File: src/rtl/jtag_pkg.sv
// Shared JTAG TAP types and constants: TAP state encoding, instruction
// encoding, IR capture pattern and the default IDCODE value.
package jtag_pkg;

  localparam int unsigned MSB_IR_ENC = 3;

  // Pattern loaded into the IR shift register in CAPTURE_IR (LSBs 01 as required)
  localparam logic [MSB_IR_ENC:0] IR_CAPTURE_VAL = 4'b0101;

  localparam logic [31:0] IDCODE_DEFAULT = 32'h1000_0001;

  typedef enum logic [3:0] {
    TestLogicReset = 4'h0,
    RunTestIdle    = 4'h1,
    SelectDrScan   = 4'h2,
    CaptureDr      = 4'h3,
    ShiftDr        = 4'h4,
    Exit1Dr        = 4'h5,
    PauseDr        = 4'h6,
    Exit2Dr        = 4'h7,
    UpdateDr       = 4'h8,
    SelectIrScan   = 4'h9,
    CaptureIr      = 4'ha,
    ShiftIr        = 4'hb,
    Exit1Ir        = 4'hc,
    PauseIr        = 4'hd,
    Exit2Ir        = 4'he,
    UpdateIr       = 4'hf
  } tap_ctrl_fsm_t;

  typedef enum logic [MSB_IR_ENC:0] {
    Extest        = 4'h0,
    SamplePreload = 4'h1,
    Idcode        = 4'he,
    Bypass        = 4'hf
  } ir_decoding_t;

  // Which data register sits between tdi and tdo
  typedef enum logic [1:0] {
    DrBypass,
    DrIdcode,
    DrExt
  } dr_sel_t;

  // Anything not explicitly decoded falls back to the bypass register
  function automatic dr_sel_t decode_dr(input logic [MSB_IR_ENC:0] ir);
    dr_sel_t sel;
    case (ir)
      Idcode:                sel = DrIdcode;
      Extest, SamplePreload: sel = DrExt;
      default:               sel = DrBypass;
    endcase
    return sel;
  endfunction

endpackage

File: src/rtl/jtag_tap_fsm.sv
// IEEE 1149.1 TAP controller state machine, advanced on tck rise.
module jtag_tap_fsm
  import jtag_pkg::*;
(
  input  logic          tck,
  input  logic          trst,
  input  logic          tms,
  output tap_ctrl_fsm_t state
);

  // Standard 16-state TAP transition graph; tms=1 five times always reaches reset
  always_ff @(posedge tck or negedge trst) begin
    if (!trst) begin
      state <= TestLogicReset;
    end else begin
      unique case (state)
        TestLogicReset: state <= tms ? TestLogicReset : RunTestIdle;
        RunTestIdle:    state <= tms ? SelectDrScan   : RunTestIdle;
        SelectDrScan:   state <= tms ? SelectIrScan   : CaptureDr;
        CaptureDr:      state <= tms ? Exit1Dr        : ShiftDr;
        ShiftDr:        state <= tms ? Exit1Dr        : ShiftDr;
        Exit1Dr:        state <= tms ? UpdateDr       : PauseDr;
        PauseDr:        state <= tms ? Exit2Dr        : PauseDr;
        Exit2Dr:        state <= tms ? UpdateDr       : ShiftDr;
        UpdateDr:       state <= tms ? SelectDrScan   : RunTestIdle;
        SelectIrScan:   state <= tms ? TestLogicReset : CaptureIr;
        CaptureIr:      state <= tms ? Exit1Ir        : ShiftIr;
        ShiftIr:        state <= tms ? Exit1Ir        : ShiftIr;
        Exit1Ir:        state <= tms ? UpdateIr       : PauseIr;
        PauseIr:        state <= tms ? Exit2Ir        : PauseIr;
        Exit2Ir:        state <= tms ? UpdateIr       : ShiftIr;
        UpdateIr:       state <= tms ? SelectDrScan   : RunTestIdle;
      endcase
    end
  end

endmodule

File: src/rtl/jtag_tap_ctrl.sv
// JTAG TAP controller: instruction register, BYPASS and IDCODE data registers,
// strobes for external data registers and the tdo output mux.
// Optional macro JTAG_TDO_NEGEDGE_EN: register tdo on the falling edge of tck.
module jtag_tap_ctrl
  import jtag_pkg::*;
#(
  parameter logic [31:0]  IDCODE_VAL = IDCODE_DEFAULT,
  parameter ir_decoding_t IR_RST_VAL = Idcode
) (
  input  logic                  tck,
  input  logic                  trst,
  input  logic                  tms,
  input  logic                  tdi,
  output logic                  tdo,
  output logic [3:0]            tap_state_o,
  output logic [MSB_IR_ENC:0]   ir_o,
  output logic                  capture_dr_o,
  output logic                  shift_dr_o,
  output logic                  update_dr_o,
  input  logic                  ext_tdo_i
);

  tap_ctrl_fsm_t         state;
  logic [MSB_IR_ENC:0]   ir_shift;
  logic [MSB_IR_ENC:0]   ir_q;
  logic                  bypass_q;
  logic [31:0]           idcode_q;
  dr_sel_t               dr_sel;
  logic                  tdo_mux;

  jtag_tap_fsm u_fsm (
    .tck   (tck),
    .trst  (trst),
    .tms   (tms),
    .state (state)
  );

  assign tap_state_o = state;

  // Force the reset instruction for the whole time the TAP sits in reset,
  // including the first cycle after entering it through tms
  assign ir_o   = (state == TestLogicReset) ? IR_RST_VAL : ir_q;
  assign dr_sel = decode_dr(ir_o);

  // Instruction register: capture/shift chain and the active instruction
  always_ff @(posedge tck or negedge trst) begin
    if (!trst) begin
      ir_shift <= '0;
      ir_q     <= IR_RST_VAL;
    end else begin
      case (state)
        CaptureIr: ir_shift <= IR_CAPTURE_VAL;
        ShiftIr:   ir_shift <= {tdi, ir_shift[MSB_IR_ENC:1]};
        default:   ;
      endcase
      if (state == TestLogicReset) begin
        ir_q <= IR_RST_VAL;
      end else if (state == UpdateIr) begin
        ir_q <= ir_shift;
      end
    end
  end

  // BYPASS and IDCODE data registers; only the selected one captures or shifts
  always_ff @(posedge tck or negedge trst) begin
    if (!trst) begin
      bypass_q <= 1'b0;
      idcode_q <= IDCODE_VAL;
    end else if (state == CaptureDr) begin
      if (dr_sel == DrBypass) bypass_q <= 1'b0;
      if (dr_sel == DrIdcode) idcode_q <= IDCODE_VAL;
    end else if (state == ShiftDr) begin
      if (dr_sel == DrBypass) bypass_q <= tdi;
      if (dr_sel == DrIdcode) idcode_q <= {tdi, idcode_q[31:1]};
    end
  end

  // External DR strobes; state values are distinct so at most one is high
  assign capture_dr_o = (state == CaptureDr) && (dr_sel == DrExt);
  assign shift_dr_o   = (state == ShiftDr)   && (dr_sel == DrExt);
  assign update_dr_o  = (state == UpdateDr)  && (dr_sel == DrExt);

  // Serial output source selection
  always_comb begin
    tdo_mux = 1'b0;
    case (state)
      ShiftIr: tdo_mux = ir_shift[0];
      ShiftDr: begin
        case (dr_sel)
          DrIdcode: tdo_mux = idcode_q[0];
          DrExt:    tdo_mux = ext_tdo_i;
          default:  tdo_mux = bypass_q;
        endcase
      end
      default: tdo_mux = 1'b0;
    endcase
  end

`ifdef JTAG_TDO_NEGEDGE_EN
  logic tdo_q;

  // Launch tdo on the falling edge so it is stable at the next capture edge
  always_ff @(negedge tck or negedge trst) begin
    if (!trst) begin
      tdo_q <= 1'b0;
    end else begin
      tdo_q <= tdo_mux;
    end
  end

  assign tdo = tdo_q;
`else
  assign tdo = tdo_mux;
`endif

endmodule
File: config.mk
export PLATFORM = asap7
export DESIGN_NAME = jtag_tap_ctrl
export DESIGN_NICKNAME = d
export VERILOG_FILES = /design/src/rtl/jtag_pkg.sv /design/src/rtl/jtag_tap_fsm.sv /design/src/rtl/jtag_tap_ctrl.sv
export SDC_FILE = /design/constraint.sdc
export NUM_CORES = 1
export LEC_CHECK = 0
export BUFFER_PORTS_ARGS = -buffer_cell BUFx4_ASAP7_75t_R
export CAP_MARGIN = 0
export CORE_MARGIN = 1
export CORE_UTILIZATION = 57
export CORNER = TC
export CTS_BUF_LIST = BUFx8_ASAP7_75t_R
export DETAILED_ROUTE_END_ITERATION = 10
export PLACE_DENSITY = 0.83
export SYNTH_ARGS = -nofsm -noshare
export SYNTH_HDL_FRONTEND = slang
export SYNTH_SLANG_ARGS = --single-unit
File: constraint.sdc
# times in ps, capacitances in fF
create_clock -name tck -period 336 [get_ports tck]
set_input_delay 67.2 -clock tck [delete_from_list [all_inputs] [get_ports tck]]
set_output_delay 67.2 -clock tck [all_outputs]
set_load 1 [all_outputs]
Word-level counts from Yosys, hierarchy flattened
Index checks and enable logic that the tools add are counted.
{ "classes": {"eq_ne": 19, "mux": 28, "n_reduce_logical": 15} }
{ "ops": {"columns": ["op", "count"], "rows": [
  ["$mux W32", 4],
  ["$pmux W4 S12", 1],
  ["$eq A4 B4 Y1 const B", 9],
  ["$mux W4", 7],
  ["$eq A4 B3 Y1 const B", 4],
  ["$eq A4 B1 Y1 const B", 2],
  ["$eq A4 B2 Y1 const B", 2],
  ["$logic_not A4 Y1", 2],
  ["$pmux W4 S2", 1],
  ["$mux W1", 7],
  ["$mux W2", 3],
  ["$mux W3", 2],
  ["$reduce_bool A2 Y1", 3],
  ["$reduce_or A2 Y1", 3],
  ["$pmux W1 S2", 2],
  ["$pmux W2 S2", 1],
  ["$reduce_and A2 Y1", 2],
  ["$logic_and A1 B1 Y1", 3],
  ["$reduce_or A3 Y1", 1],
  ["$eq A2 B1 Y1 const B", 1],
  ["$eq A2 B2 Y1 const B", 1],
  ["$logic_not A2 Y1", 1]
]} }
{ "word_totals": {"reg_bits": 45, "output_inout_bits": 12, "wordCells": 67} }

Longest topological paths before layout
Gate-level depths: netlist of run 1.
{ "logic_depth": {"word_depth": 9, "ltp_mapped": 7, "ltp_nobuf": 5} }

Hierarchy
A second synthesis of run 1 with hierarchy kept.
{ "hier_totals": {"cells_unflattened": 222, "area_unflattened_um2": 34.073} }
{ "by_module_without_submodules": {"columns": ["mod", "n_inst", "cells_each", "area_each_um2"], "rows": [
  ["jtag_tap_ctrl", 1, 183, 29.116],
  ["jtag_tap_fsm", 1, 39, 4.957]
]} }

Least setup slack after synthesis of run 1
OpenSTA, ideal clock, no wires.
{ "synth_timing": {"kind": "reg2out", "from": "reg u_fsm.state[0]", "to": "out tdo", "arrival_time_ps": 234.7, "setup_slack_ps": 34.1, "stages_incl_launch_ff": 7, "n_path_buf": 1, "path_cell_list": "DFFASRHQNx1 -> BUFx6f -> AND4x1 -> AO31x2 -> NOR2x1 -> AO33x2 -> AO21x1"} }
{ "synth_between": {"elab_chain_cells": 8} }
{ "synth_lines": {"columns": ["item", "line", "rtl"], "rows": [
  ["start: declaration", "jtag_tap_fsm.sv:8", "output tap_ctrl_fsm_t state"],
  ["start signal: assignment", "jtag_tap_fsm.sv:14", "state <= TestLogicReset;"],
  ["start signal: assignment", "jtag_tap_fsm.sv:17", "TestLogicReset: state <= tms ? TestLogicReset : RunTestIdle;"],
  ["start signal: assignment", "jtag_tap_fsm.sv:18", "RunTestIdle: state <= tms ? SelectDrScan : RunTestIdle;"],
  ["$logic_not A4 Y1", "jtag_tap_ctrl.sv:42", "assign ir_o = (state == TestLogicReset) ? IR_RST_VAL : ir_q;"],
  ["$mux W4", "jtag_tap_ctrl.sv:42", null],
  ["$eq A4 B1 Y1 / $logic_not A4 Y1 (equally long branches)", "jtag_pkg.sv:48", "case (ir)"],
  ["$reduce_or A2 Y1", "jtag_pkg.sv:48", null],
  ["$pmux W2 S2", "jtag_pkg.sv:48", null],
  ["$eq A2 B2 Y1 / $eq A2 B1 Y1 (equally long branches)", "jtag_tap_ctrl.sv:89", "case (dr_sel)"],
  ["$pmux W1 S2", "jtag_tap_ctrl.sv:89", null],
  ["$pmux W1 S2 *", "jtag_tap_ctrl.sv:86", "case (state)"],
  ["end: declaration", "jtag_tap_ctrl.sv:14", "output logic tdo,"]
]} }
Mark *: on every way between the ends. The rest lies on a longest branch, timed or not.

Final worst setup path of run 1
{ "layout_timing": {"from": "reg u_fsm.state[3]", "to": "out tdo"} }
Same word-level chain as after synthesis.

==> impl_metrics.csv, run 1 <==
group,metric,value,unit
worst_setup_path,worst_setup_path_end_kind,"output pin",
floorplanning,fp.dieH,9.70,µm
finish,seq_area,17.1,µm²
clock_tree,cts_tree,"built",
finish,area_growth,19.4,%
sta,fmax,2850,MHz
clock_tree,cts_buffers,5,
drt,drc,0,
yosys,avgSynthCellArea,0.156,µm²
worst_setup_path,cp-start-kind,"flop",
global_route,grt_pass1_wl,929,µm
clock_tree,clkSlewWorstSetupHoldPaths,17,ps
finish,drive_above_1_share,31.0,%
drt,dr.pass1.iters,3,
floorplanning,boundaryPins,17,
finish,fillCellCount,300,
place,dp_cells,325,
floorplanning,core-area,58.0,µm²
floorplanning,initial_core_util,58.3,%
place,dp_hpwl,388,µm
finish,final_util,69.6,%
drt,drt_wl_total,556,µm
sta,finalSetupViolations,1,
power,cellLeakagePower,30.0,nW
global_route,grt_max_degree,46,
sta,tightestPinTransition,121,ps
worst_setup_path,arrival,283,ps
clock_tree,cts_root_buf,"BUFx8",
finish,final-instance-count-excl-fill,340,
power,power_density,21800,nW/µm²
outcome,failed_checks,"setup timing",
yosys,ys_warn_count,1,
global_route,grt_pass1_vias,2045,
finish,final_net_count,288,
power,p_total,0.878,mW
worst_setup_path,cp.required,269,ps
sta,period_needed,350,ps
min_path,hold_class,"in2async",
yosys,ys_types,29,
place,gp_congestion,0.528,
sta,fin_tns_setup,-14.4,ps
worst_setup_path,criticalPathCategory,"reg2out",
power,peakVddDrop,6.36,mV
sta,rsz0062_at_grt,"true",
sta,hold_violations,0,
sta,timing.final.ws_setup,-14.4,ps
place,io_buffers,16,
finish,antenna_cells,0,
global_route,grt_usage,7.39,%
yosys,ys_seq_area_share,50.5,%
finish,multi_input_area,14.7,µm²
drt,ant_nets,0,
yosys,synth_cells,217,
floorplanning,rows,28,
clock_tree,clk_path_buf_depth,2,
yosys,synth_seq_cells,45,
floorplanning,dieWidth,9.70,µm
drt,vias,2243,
run,cap_violations,0,
drt,drtIter0Drc,43,
sta,maxSlewHeadroom,62.1,%
worst_setup_path,crit_fanout,14,
drt,routedWlPerCell,1.64,µm
floorplanning,dieArea,94.1,µm²
yosys,syn_area,33.8,µm²
global_route,grt.overflow.total,0,
clock_tree,cts_sinks,45,
outcome,outcome,"complete, but fails checks",
sta,drv_slew,0,
sta,clock_skew,2.38,ps
clock_tree,h-tree-depth,2,
sta,period_share,104,%
drt,viasPerCell,6.60,
clock_tree,worstSkewPairLatency,48,ps
==> sequential cells by signal, indices dropped and copies added, names as in the netlist <==
name	flops
ir_q	4
bypass_q	1
idcode_q	32
u_fsm.state	4
ir_shift	4
==> critical path, cell delays in order (launching register included) <==
cell,delay (ps)
DFFASRHQNx1,64
BUFx6f,29
AND2x2,32
AND3x1,25
AO33x2,39
AO21x1,24
BUFx4f,19
==> final timing paths <==
path | end | cells after the start | from | slack (ps)
max reg2reg | idcode_q[31] | 6 | u_fsm.state[1] | 36
max | tdo | 6 | u_fsm.state[3] | -14
min reg2reg | idcode_q[20] | 1 | idcode_q[20] | 57
max in group asynchronous | ir_q[2] | 1 | trst | 234
min | idcode_q[14] | 1 | trst | 33
min in group tck | idcode_q[20] | 1 | idcode_q[20] | 57
==> kinds of logic after synthesis <==
logic type             Yosys count  synth area share (%)
flip-flops                      45                  50.5
XOR/XNOR                         1                 0.475
buffers and inverters           31                  5.96
other                            1                 0.129
AND/OR/NAND/NOR                 42                  11.1
AO/OA/AOI/OAI                   97                  31.9
==> per-layer routing <==
metal	routed length, µm	track usage [%]
M7	0	0
M6	0	0
M5	15	2.46
M3	293	15.2
M2	203	16.6
M4	43	1.77
==> synthesized netlist by cell type <==
| master | instances | area (µm²) |
|---|---|---|
| XOR2x2 | 1 | 0.160 |
| AO33x2 | 1 | 0.146 |
| BUFx3 | 3 | 0.262 |
| AO222x2 | 2 | 0.350 |
| AOI21x1 | 33 | 3.85 |
| AND5x1 | 1 | 0.117 |
| DFFASRHQNx1 | 45 | 17.1 |
| AND4x1 | 2 | 0.204 |
| AND3x1 | 11 | 0.962 |
| AO221x1 | 2 | 0.292 |
| AO21x1 | 18 | 1.57 |
| AO32x1 | 1 | 0.117 |
| AO31x2 | 1 | 0.233 |
| OAI21x1 | 1 | 0.117 |
| OA22x2 | 2 | 0.292 |
| OR4x1 | 1 | 0.102 |
| OA21x2 | 31 | 3.16 |
| AOI22x1 | 1 | 0.146 |
| OA211x2 | 3 | 0.350 |
| NOR2x1 | 7 | 0.612 |
| BUFx6f | 2 | 0.292 |
| AND2x2 | 5 | 0.437 |
| TIEHIx1 | 1 | 0.0437 |
| OR2x2 | 2 | 0.175 |
| OR3x1 | 3 | 0.262 |
| INVx1 | 15 | 0.656 |
| AO22x1 | 1 | 0.131 |
| BUFx2 | 11 | 0.802 |
| NAND2x1 | 10 | 0.875 |
==> through the flow <==
stage | hold WS, ps | cell area [µm²] | setup slack [ps]
final | 32.7 | 40.3 | -14.4
after floorplan | 40.5 | 35.7 | 34.1
after global routing | 36.9 | 40.3 | -22.5
after CTS | 39.1 | 40.0 | -16.2
after global placement | 57.0 | 38.4 | 25.2
after detailed placement | 57.4 | 38.4 | 20.2
==> what timing repair did <==
| item | 4_1_cts | 5_1_grt |
|---|---|---|
| hold buffers | 0 | 0 |
| endpoints found under the setup margin | 1 | 1 |
| gates cloned | 0 | 0 |
| setup buffers | 3 | 4 |
| gates resized for setup | 6 | 0 |
| pin swaps | 2 | 2 |
==> power by group <==
group          internal [mW]  total, mW  switching, mW
clock network         0.0633      0.117         0.0537
registers              0.275      0.334         0.0584
logic                  0.206      0.427          0.221
total                  0.545      0.878          0.333
==> cell usage in the layout, fill, tap and decap left out, drive strengths merged, types with 3 or more instances in the layout <==
cell type and count:
AND2 5, AND3 11, AO21 18, AOI21 33, BUF 37, DFFASRHQN 45
INV 17, NAND2 10, NOR2 7, OA21 31, OA211 3, OR3 3
TIEHI 45
==> layout make-up <==
| type | instances | share of cell area (%) |
|---|---|---|
| clock buffers | 6 | 2.60 |
| clock inverters | 2 | 0.398 |
| inverters | 15 | 1.63 |
| multi-input cells | 140 | 36.4 |
| flip-flops and latches | 45 | 42.3 |
| well taps | 56 | 4.05 |
| tie cells | 45 | 4.88 |
| repair buffers | 31 | 7.77 |
Note: power is estimated with default switching activity, not from simulation.
==> run 2: changes to the inputs <==
--- a/config.mk
+++ b/config.mk
@@ -5,6 +5,7 @@
 export SDC_FILE = /design/constraint.sdc
 export NUM_CORES = 1
 export LEC_CHECK = 0
+export ABC_AREA = 1
 export BUFFER_PORTS_ARGS = -buffer_cell BUFx4_ASAP7_75t_R
 export CAP_MARGIN = 0
 export CORE_MARGIN = 1
@@ -12,7 +13,7 @@
 export CORNER = TC
 export CTS_BUF_LIST = BUFx8_ASAP7_75t_R
 export DETAILED_ROUTE_END_ITERATION = 10
-export PLACE_DENSITY = 0.83
+export PLACE_DENSITY = 0.82
 export SYNTH_ARGS = -nofsm -noshare
 export SYNTH_HDL_FRONTEND = slang
 export SYNTH_SLANG_ARGS = --single-unit
==> impl_metrics.csv, run 2 <==
group,metric,value,unit
outcome,outcome,"complete, but fails checks",
outcome,failed_checks,"setup timing",
finish,final_net_count,337,
clock_tree,cts_sinks,45,
yosys,async_flop_share,100,%
floorplanning,initial_core_util,58.4,%
yosys,ys_top_cells_by_count,"69 x NOR2x1, 45 x DFFASRHQNx1, 28 x AO21x2",
worst_setup_path,cp.required,368,ps
worst_setup_path,crit_fanout,63,
yosys,synth_seq_cells,45,
finish,final_common_cell,"NOR2x1",
worst_setup_path,critPathMaxStageDelay,69,ps
floorplanning,fp.dieH,9.96,µm
floorplanning,dieArea,99.1,µm²
min_path,hold_class,"in2async",
finish,layout_common_cells,"68 x NOR2x1, 45 x DFFASRHQNx1, 45 x TIEHIx1",
global_route,grt_pass1_wl,994,µm
floorplanning,rows,29,
floorplanning,core-area,61.7,µm²
worst_setup_path,path_cells,"BUFx3 > BUFx3 > INVx3 > NAND2x2 > INVx2 > NAND2x1 > INVx2 > BUFx3 > NOR2x2 > NOR2x2 > BUFx12f > NOR2x1 > AO21x2",
sta,fmax,2950,MHz
sta,drv_slew,0,
finish,largest_register_ffs,32,
sta,hold_ws,37.7,ps
sta,hold_violations,0,
sta,finalSetupViolations,8,
finish,area_growth,21.3,%
global_route,grt.overflow.total,0,
drt,dr.pass1.iters,2,
drt,drtIter0Drc,40,
yosys,ys_warn_count,1,
place,gp_congestion,0.509,
place,io_buffers,16,
yosys,avgSynthCellArea,0.141,µm²
clock_tree,clkSlewWorstSetupHoldPaths,17,ps
yosys,synthTopCellsByArea,"DFFASRHQNx1 47%, NOR2x1 17%, AO21x2 7.9%",
finish,final_util,70.9,%
power,peakVddDrop,4.89,mV
worst_setup_path,critPathSlowestCell,"DFFASRHQNx1",
sta,period_needed,339,ps
yosys,ys_seq_area_share,47.3,%
yosys,syn_area,36.1,µm²
finish,antenna_cells,0,
sta,maxSlewHeadroom,64.6,%
sta,fin_tns_setup,-16.6,ps
yosys,synth_largest_area_cell,"DFFASRHQNx1",
worst_setup_path,arrival,371,ps
worst_setup_path,cpMostUsedCell,"BUFx3",
yosys,synth_most_common_cell,"NOR2x1",
place,dp_hpwl,399,µm
finish,top_register,"idcode_q",
yosys,synth_cells,255,
sta,clock_skew,2.84,ps
clock_tree,cts_buffers,5,
drt,drt_wl_total,582,µm
floorplanning,dieWidth,9.96,µm
sta,timing.final.ws_setup,-3.09,ps
clock_tree,cts_root_buf,"BUFx8",
clock_tree,h-tree-depth,2,
finish,drive_above_1_share,28.8,%
global_route,grt_usage,7.65,%
clock_tree,worstSkewPairLatency,48,ps
drt,vias,2436,
worst_setup_path,worst_setup_path_end_kind,"flop",
worst_setup_path,cp-start-kind,"flop",
global_route,grt_pass1_vias,2185,
power,power_density,15900,nW/µm²
drt,drc,0,
drt,ant_nets,0,
drt,viasPerCell,6.23,
drt,routedWlPerCell,1.49,µm
worst_setup_path,criticalPathCategory,"reg2reg",
floorplanning,boundaryPins,17,
yosys,ys_types,25,
sta,rsz0062_at_grt,"true",
clock_tree,clk_path_buf_depth,2,
yosys,synth_top_area_share,47.3,%
yosys,synth-main-ff-cell,"DFFASRHQNx1",
sta,tightestPinTransition,113,ps
global_route,grt_max_degree,64,
sta,period_share,101,%
run,cap_violations,0,
clock_tree,cts_tree,"built",
power,cellLeakagePower,33.0,nW
power,p_total,0.697,mW
## run 2: metrics by stage
stage	setup slack, ps	area, µm²	std cells
floorplan	43.4	38.0	299
global placement	28.4	40.9	369
detailed placement	22.0	40.9	369
CTS	2.81	43.5	390
global route	-3.22	43.8	391
finish	-3.09	43.8	391
## run 2: layout make-up
| cell class | count | area [µm²] |
|---|---|---|
| Sequential cell | 45 | 17.1 |
| Clock inverter | 2 | 0.160 |
| Clock buffer | 6 | 1.05 |
| Tap cell | 58 | 1.69 |
| Inverter | 23 | 1.14 |
| Fill cell | 297 | 18.0 |
| Multi-Input combinational cell | 175 | 16.9 |
| Tie cell | 45 | 1.97 |
| Timing Repair Buffer | 37 | 3.83 |
## run 2: metal layers
layer  GRT usage [%]  routed length [µm]  vias to the layer above
M7                 0                   0                        -
M6                 0                   0                        0
M5              1.68                  12                        0
M4              1.94                  52                       22
M3              15.7                 306                      153
M2              17.9                 210                     1334
M1                 -                   -                      927
## run 2: worst max-delay path, delay by kind of cell, from the launching register on
family | cells | cell delay, ps
compound gates | 1 | 21
simple gates | 5 | 80
flops | 1 | 69
buf+inv | 7 | 118
## run 2: final timing paths
check	slack, ps	start	cells after the start	to
max in group asynchronous	239	trst	1	ir_q[1]
min reg2reg	59	idcode_q[31]	1	idcode_q[31]
max	-3	u_fsm.state[2]	13	idcode_q[26]
min in group tck	49	tms	3	u_fsm.state[0]
max reg2reg	-3	u_fsm.state[2]	13	idcode_q[26]
min	38	trst	1	u_fsm.state[1]
## run 2: where the power goes
| group | internal [mW] | total, mW | switching (mW) | leakage (nW) |
|---|---|---|---|---|
| Clock | 0.0634 | 0.118 | 0.0548 | 1.61 |
| Combinational | 0.172 | 0.389 | 0.217 | 24.5 |
| Sequential | 0.161 | 0.190 | 0.0287 | 6.83 |
| Total | 0.396 | 0.697 | 0.300 | 33.0 |
## run 2: timing repair
action,CTS,global route
gates resized for setup,3,5
gates cloned,0,0
hold buffers,0,0
setup buffers,13,1
pin swaps,3,8
endpoints found under the setup margin,4,23
## run 2: cell families after synthesis
kind of cell	synth area share [%]
flops	47.3
simple gates	27.4
other cells	0.121
compound gates	18.9
buf+inv	6.31
==> run 3: changes to the inputs <==
--- a/config.mk
+++ b/config.mk
@@ -14,6 +14,7 @@
 export CTS_BUF_LIST = BUFx8_ASAP7_75t_R
 export DETAILED_ROUTE_END_ITERATION = 10
 export PLACE_DENSITY = 0.82
+export SKIP_CTS_REPAIR_TIMING = 1
 export SYNTH_ARGS = -nofsm -noshare
 export SYNTH_HDL_FRONTEND = slang
 export SYNTH_SLANG_ARGS = --single-unit
==> impl_metrics.csv, run 3 (synthesis results as in run 2) <==
group,metric,value,unit
power,switching_power,0.290,mW
sta,rsz0062_at_grt,"true",
sta,drv_slew,0,
worst_setup_path,worst_setup_path_end_kind,"output pin",
clock_tree,worstSkewPairLatency,48,ps
power,cellLeakagePower,31.8,nW
worst_setup_path,criticalPathCategory,"reg2out",
drt,wl_m2,201,µm
floorplanning,boundaryPins,17,
worst_setup_path,crit_buf_inv,1,
power,power_density,15500,nW/µm²
sta,timing.final.ws_setup,-12.3,ps
sta,fmax,2870,MHz
drt,routedWlPerCell,1.46,µm
worst_setup_path,path_cells,"NAND2x2 > OAI21x1 > NOR2x2 > NAND2x1 > OAI21x1 > OAI21x1 > NAND2x1 > BUFx4f",
floorplanning,dieWidth,9.96,µm
place,dp_cells,369,
power,pwr-share-clk,17.7,%
worst_setup_path,worstReg2RegStart,"u_fsm.state[3]",
clock_tree,cts_sinks,45,
drt,routed.top_layer,"M5",
worst_setup_path,cpMostUsedCell,"OAI21x1",
sta,maxSlewHeadroom,64.3,%
finish,final-instance-count-excl-fill,385,
place,dp_hpwl,399,µm
power,swShare,43.5,%
place,place_area,40.9,µm²
clock_tree,clkSlewWorstSetupHoldPaths,17,ps
power,p_int,0.376,mW
finish,largest_register_ffs,32,
min_path,hold_class,"in2async",
clock_tree,h-tree-depth,2,
worst_setup_path,crit_fanout,5,
floorplanning,core-area,61.7,µm²
global_route,grt_usage,7.39,%
worst_setup_path,cp-start-kind,"flop",
finish,final_net_count,331,
drt,ant_nets,0,
outcome,failed_checks,"setup timing",
global_route,grt.overflow.total,0,
place,io_buffers,16,
outcome,outcome,"complete, but fails checks",
global_route,grt_pass1_wl,955,µm
worst_setup_path,critPathSlowestCell,"DFFASRHQNx1",
worst_setup_path,crit_start,"u_fsm.state[0]",
floorplanning,fp.dieH,9.96,µm
clock_tree,cts_buffers,5,
worst_setup_path,cp.depth,8,
drt,dr_wl_m3,298,µm
power,power_frac_seq,28.9,%
clock_tree,clk_path_buf_depth,2,
floorplanning,dieArea,99.1,µm²
worst_setup_path,reg2reg_depth,10,
drt,drc,0,
worst_setup_path,path_delay_family,"simple AND/OR/NAND/NOR gates",
drt,dr.pass1.iters,3,
sta,fin_tns_setup,-25.1,ps
sta,hold_violations,0,
place,gp_congestion,0.509,
sta,tightestPinTransition,114,ps
finish,final_cell_area,43.0,µm²
finish,antenna_cells,0,
finish,top_register,"idcode_q",
worst_setup_path,cp.required,269,ps
drt,wl_m4,54,µm
drt,drtIter0Drc,54,
clock_tree,cts_root_buf,"BUFx8",
worst_setup_path,critPathMaxStageDelay,78,ps
sta,period_share,104,%
finish,final_util,69.6,%
clock_tree,cts_tree,"built",
finish,area_growth,19.1,%
floorplanning,initial_core_util,58.4,%
finish,drive_above_1_share,26.3,%
finish,layout_common_cells,"68 x NOR2x1, 45 x DFFASRHQNx1, 45 x TIEHIx1",
power,pwr-share-comb,53.4,%
floorplanning,rows,29,
sta,period_needed,348,ps
run,cap_violations,0,
global_route,grt_pass1_vias,2130,
sta,finalSetupViolations,3,
drt,viasPerCell,6.12,
drt,drt_wl_total,562,µm
drt,vias,2357,
global_route,grt_max_degree,64,
power,peakVddDrop,4.03,mV
worst_setup_path,arrival,281,ps
sta,clock_skew,2.69,ps
finish,final_common_cell,"NOR2x1",
-- run 3: power by group through the flow --
stage / combinational [mW] / sequential [mW] / clock [mW]
final: 0.356 / 0.193 / 0.118
after global routing: 0.372 / 0.195 / 0.124
after detailed placement: 0.331 / 0.198 / 0
after global placement: 0.328 / 0.197 / 0
after floorplan: 0.278 / 0.191 / 0
after CTS: 0.331 / 0.195 / 0.119
-- run 3: through the flow --
| stage | hold slack, ps | setup slack (ps) | total power, mW |
|---|---|---|---|
| after global placement | 59.6 | 28.4 | 0.525 |
| final | 37.3 | -12.3 | 0.666 |
| after CTS | 40.1 | -32.5 | 0.646 |
| after detailed placement | 58.3 | 22.0 | 0.528 |
| after global routing | 41.4 | -21.8 | 0.691 |
| after floorplan | 40.5 | 43.4 | 0.469 |
-- run 3: layout make-up --
type | instances | area (µm²)
sequential | 45 | 17.1
clock buffer | 6 | 1.05
clock inverter | 2 | 0.160
tap | 58 | 1.69
multi-input combinational | 175 | 16.8
fill | 307 | 18.8
timing repair buffer | 31 | 3.13
tie | 45 | 1.97
inverter | 23 | 1.09
-- run 3: path summary, 6_finish.rpt --
check	end	slack, ps
max	tdo	-12
min	u_fsm.state[1]	37
max reg2reg	idcode_q[26]	6
min reg2reg	idcode_q[31]	59
max in group asynchronous	ir_q[3]	239
min in group tck	u_fsm.state[0]	50
-- run 3: layer usage --
metal	vias up	track usage, %
M7	-	0
M6	0	0
M5	0	1.42
M4	19	2.32
M3	136	15.1
M2	1287	17.1
M1	915	-
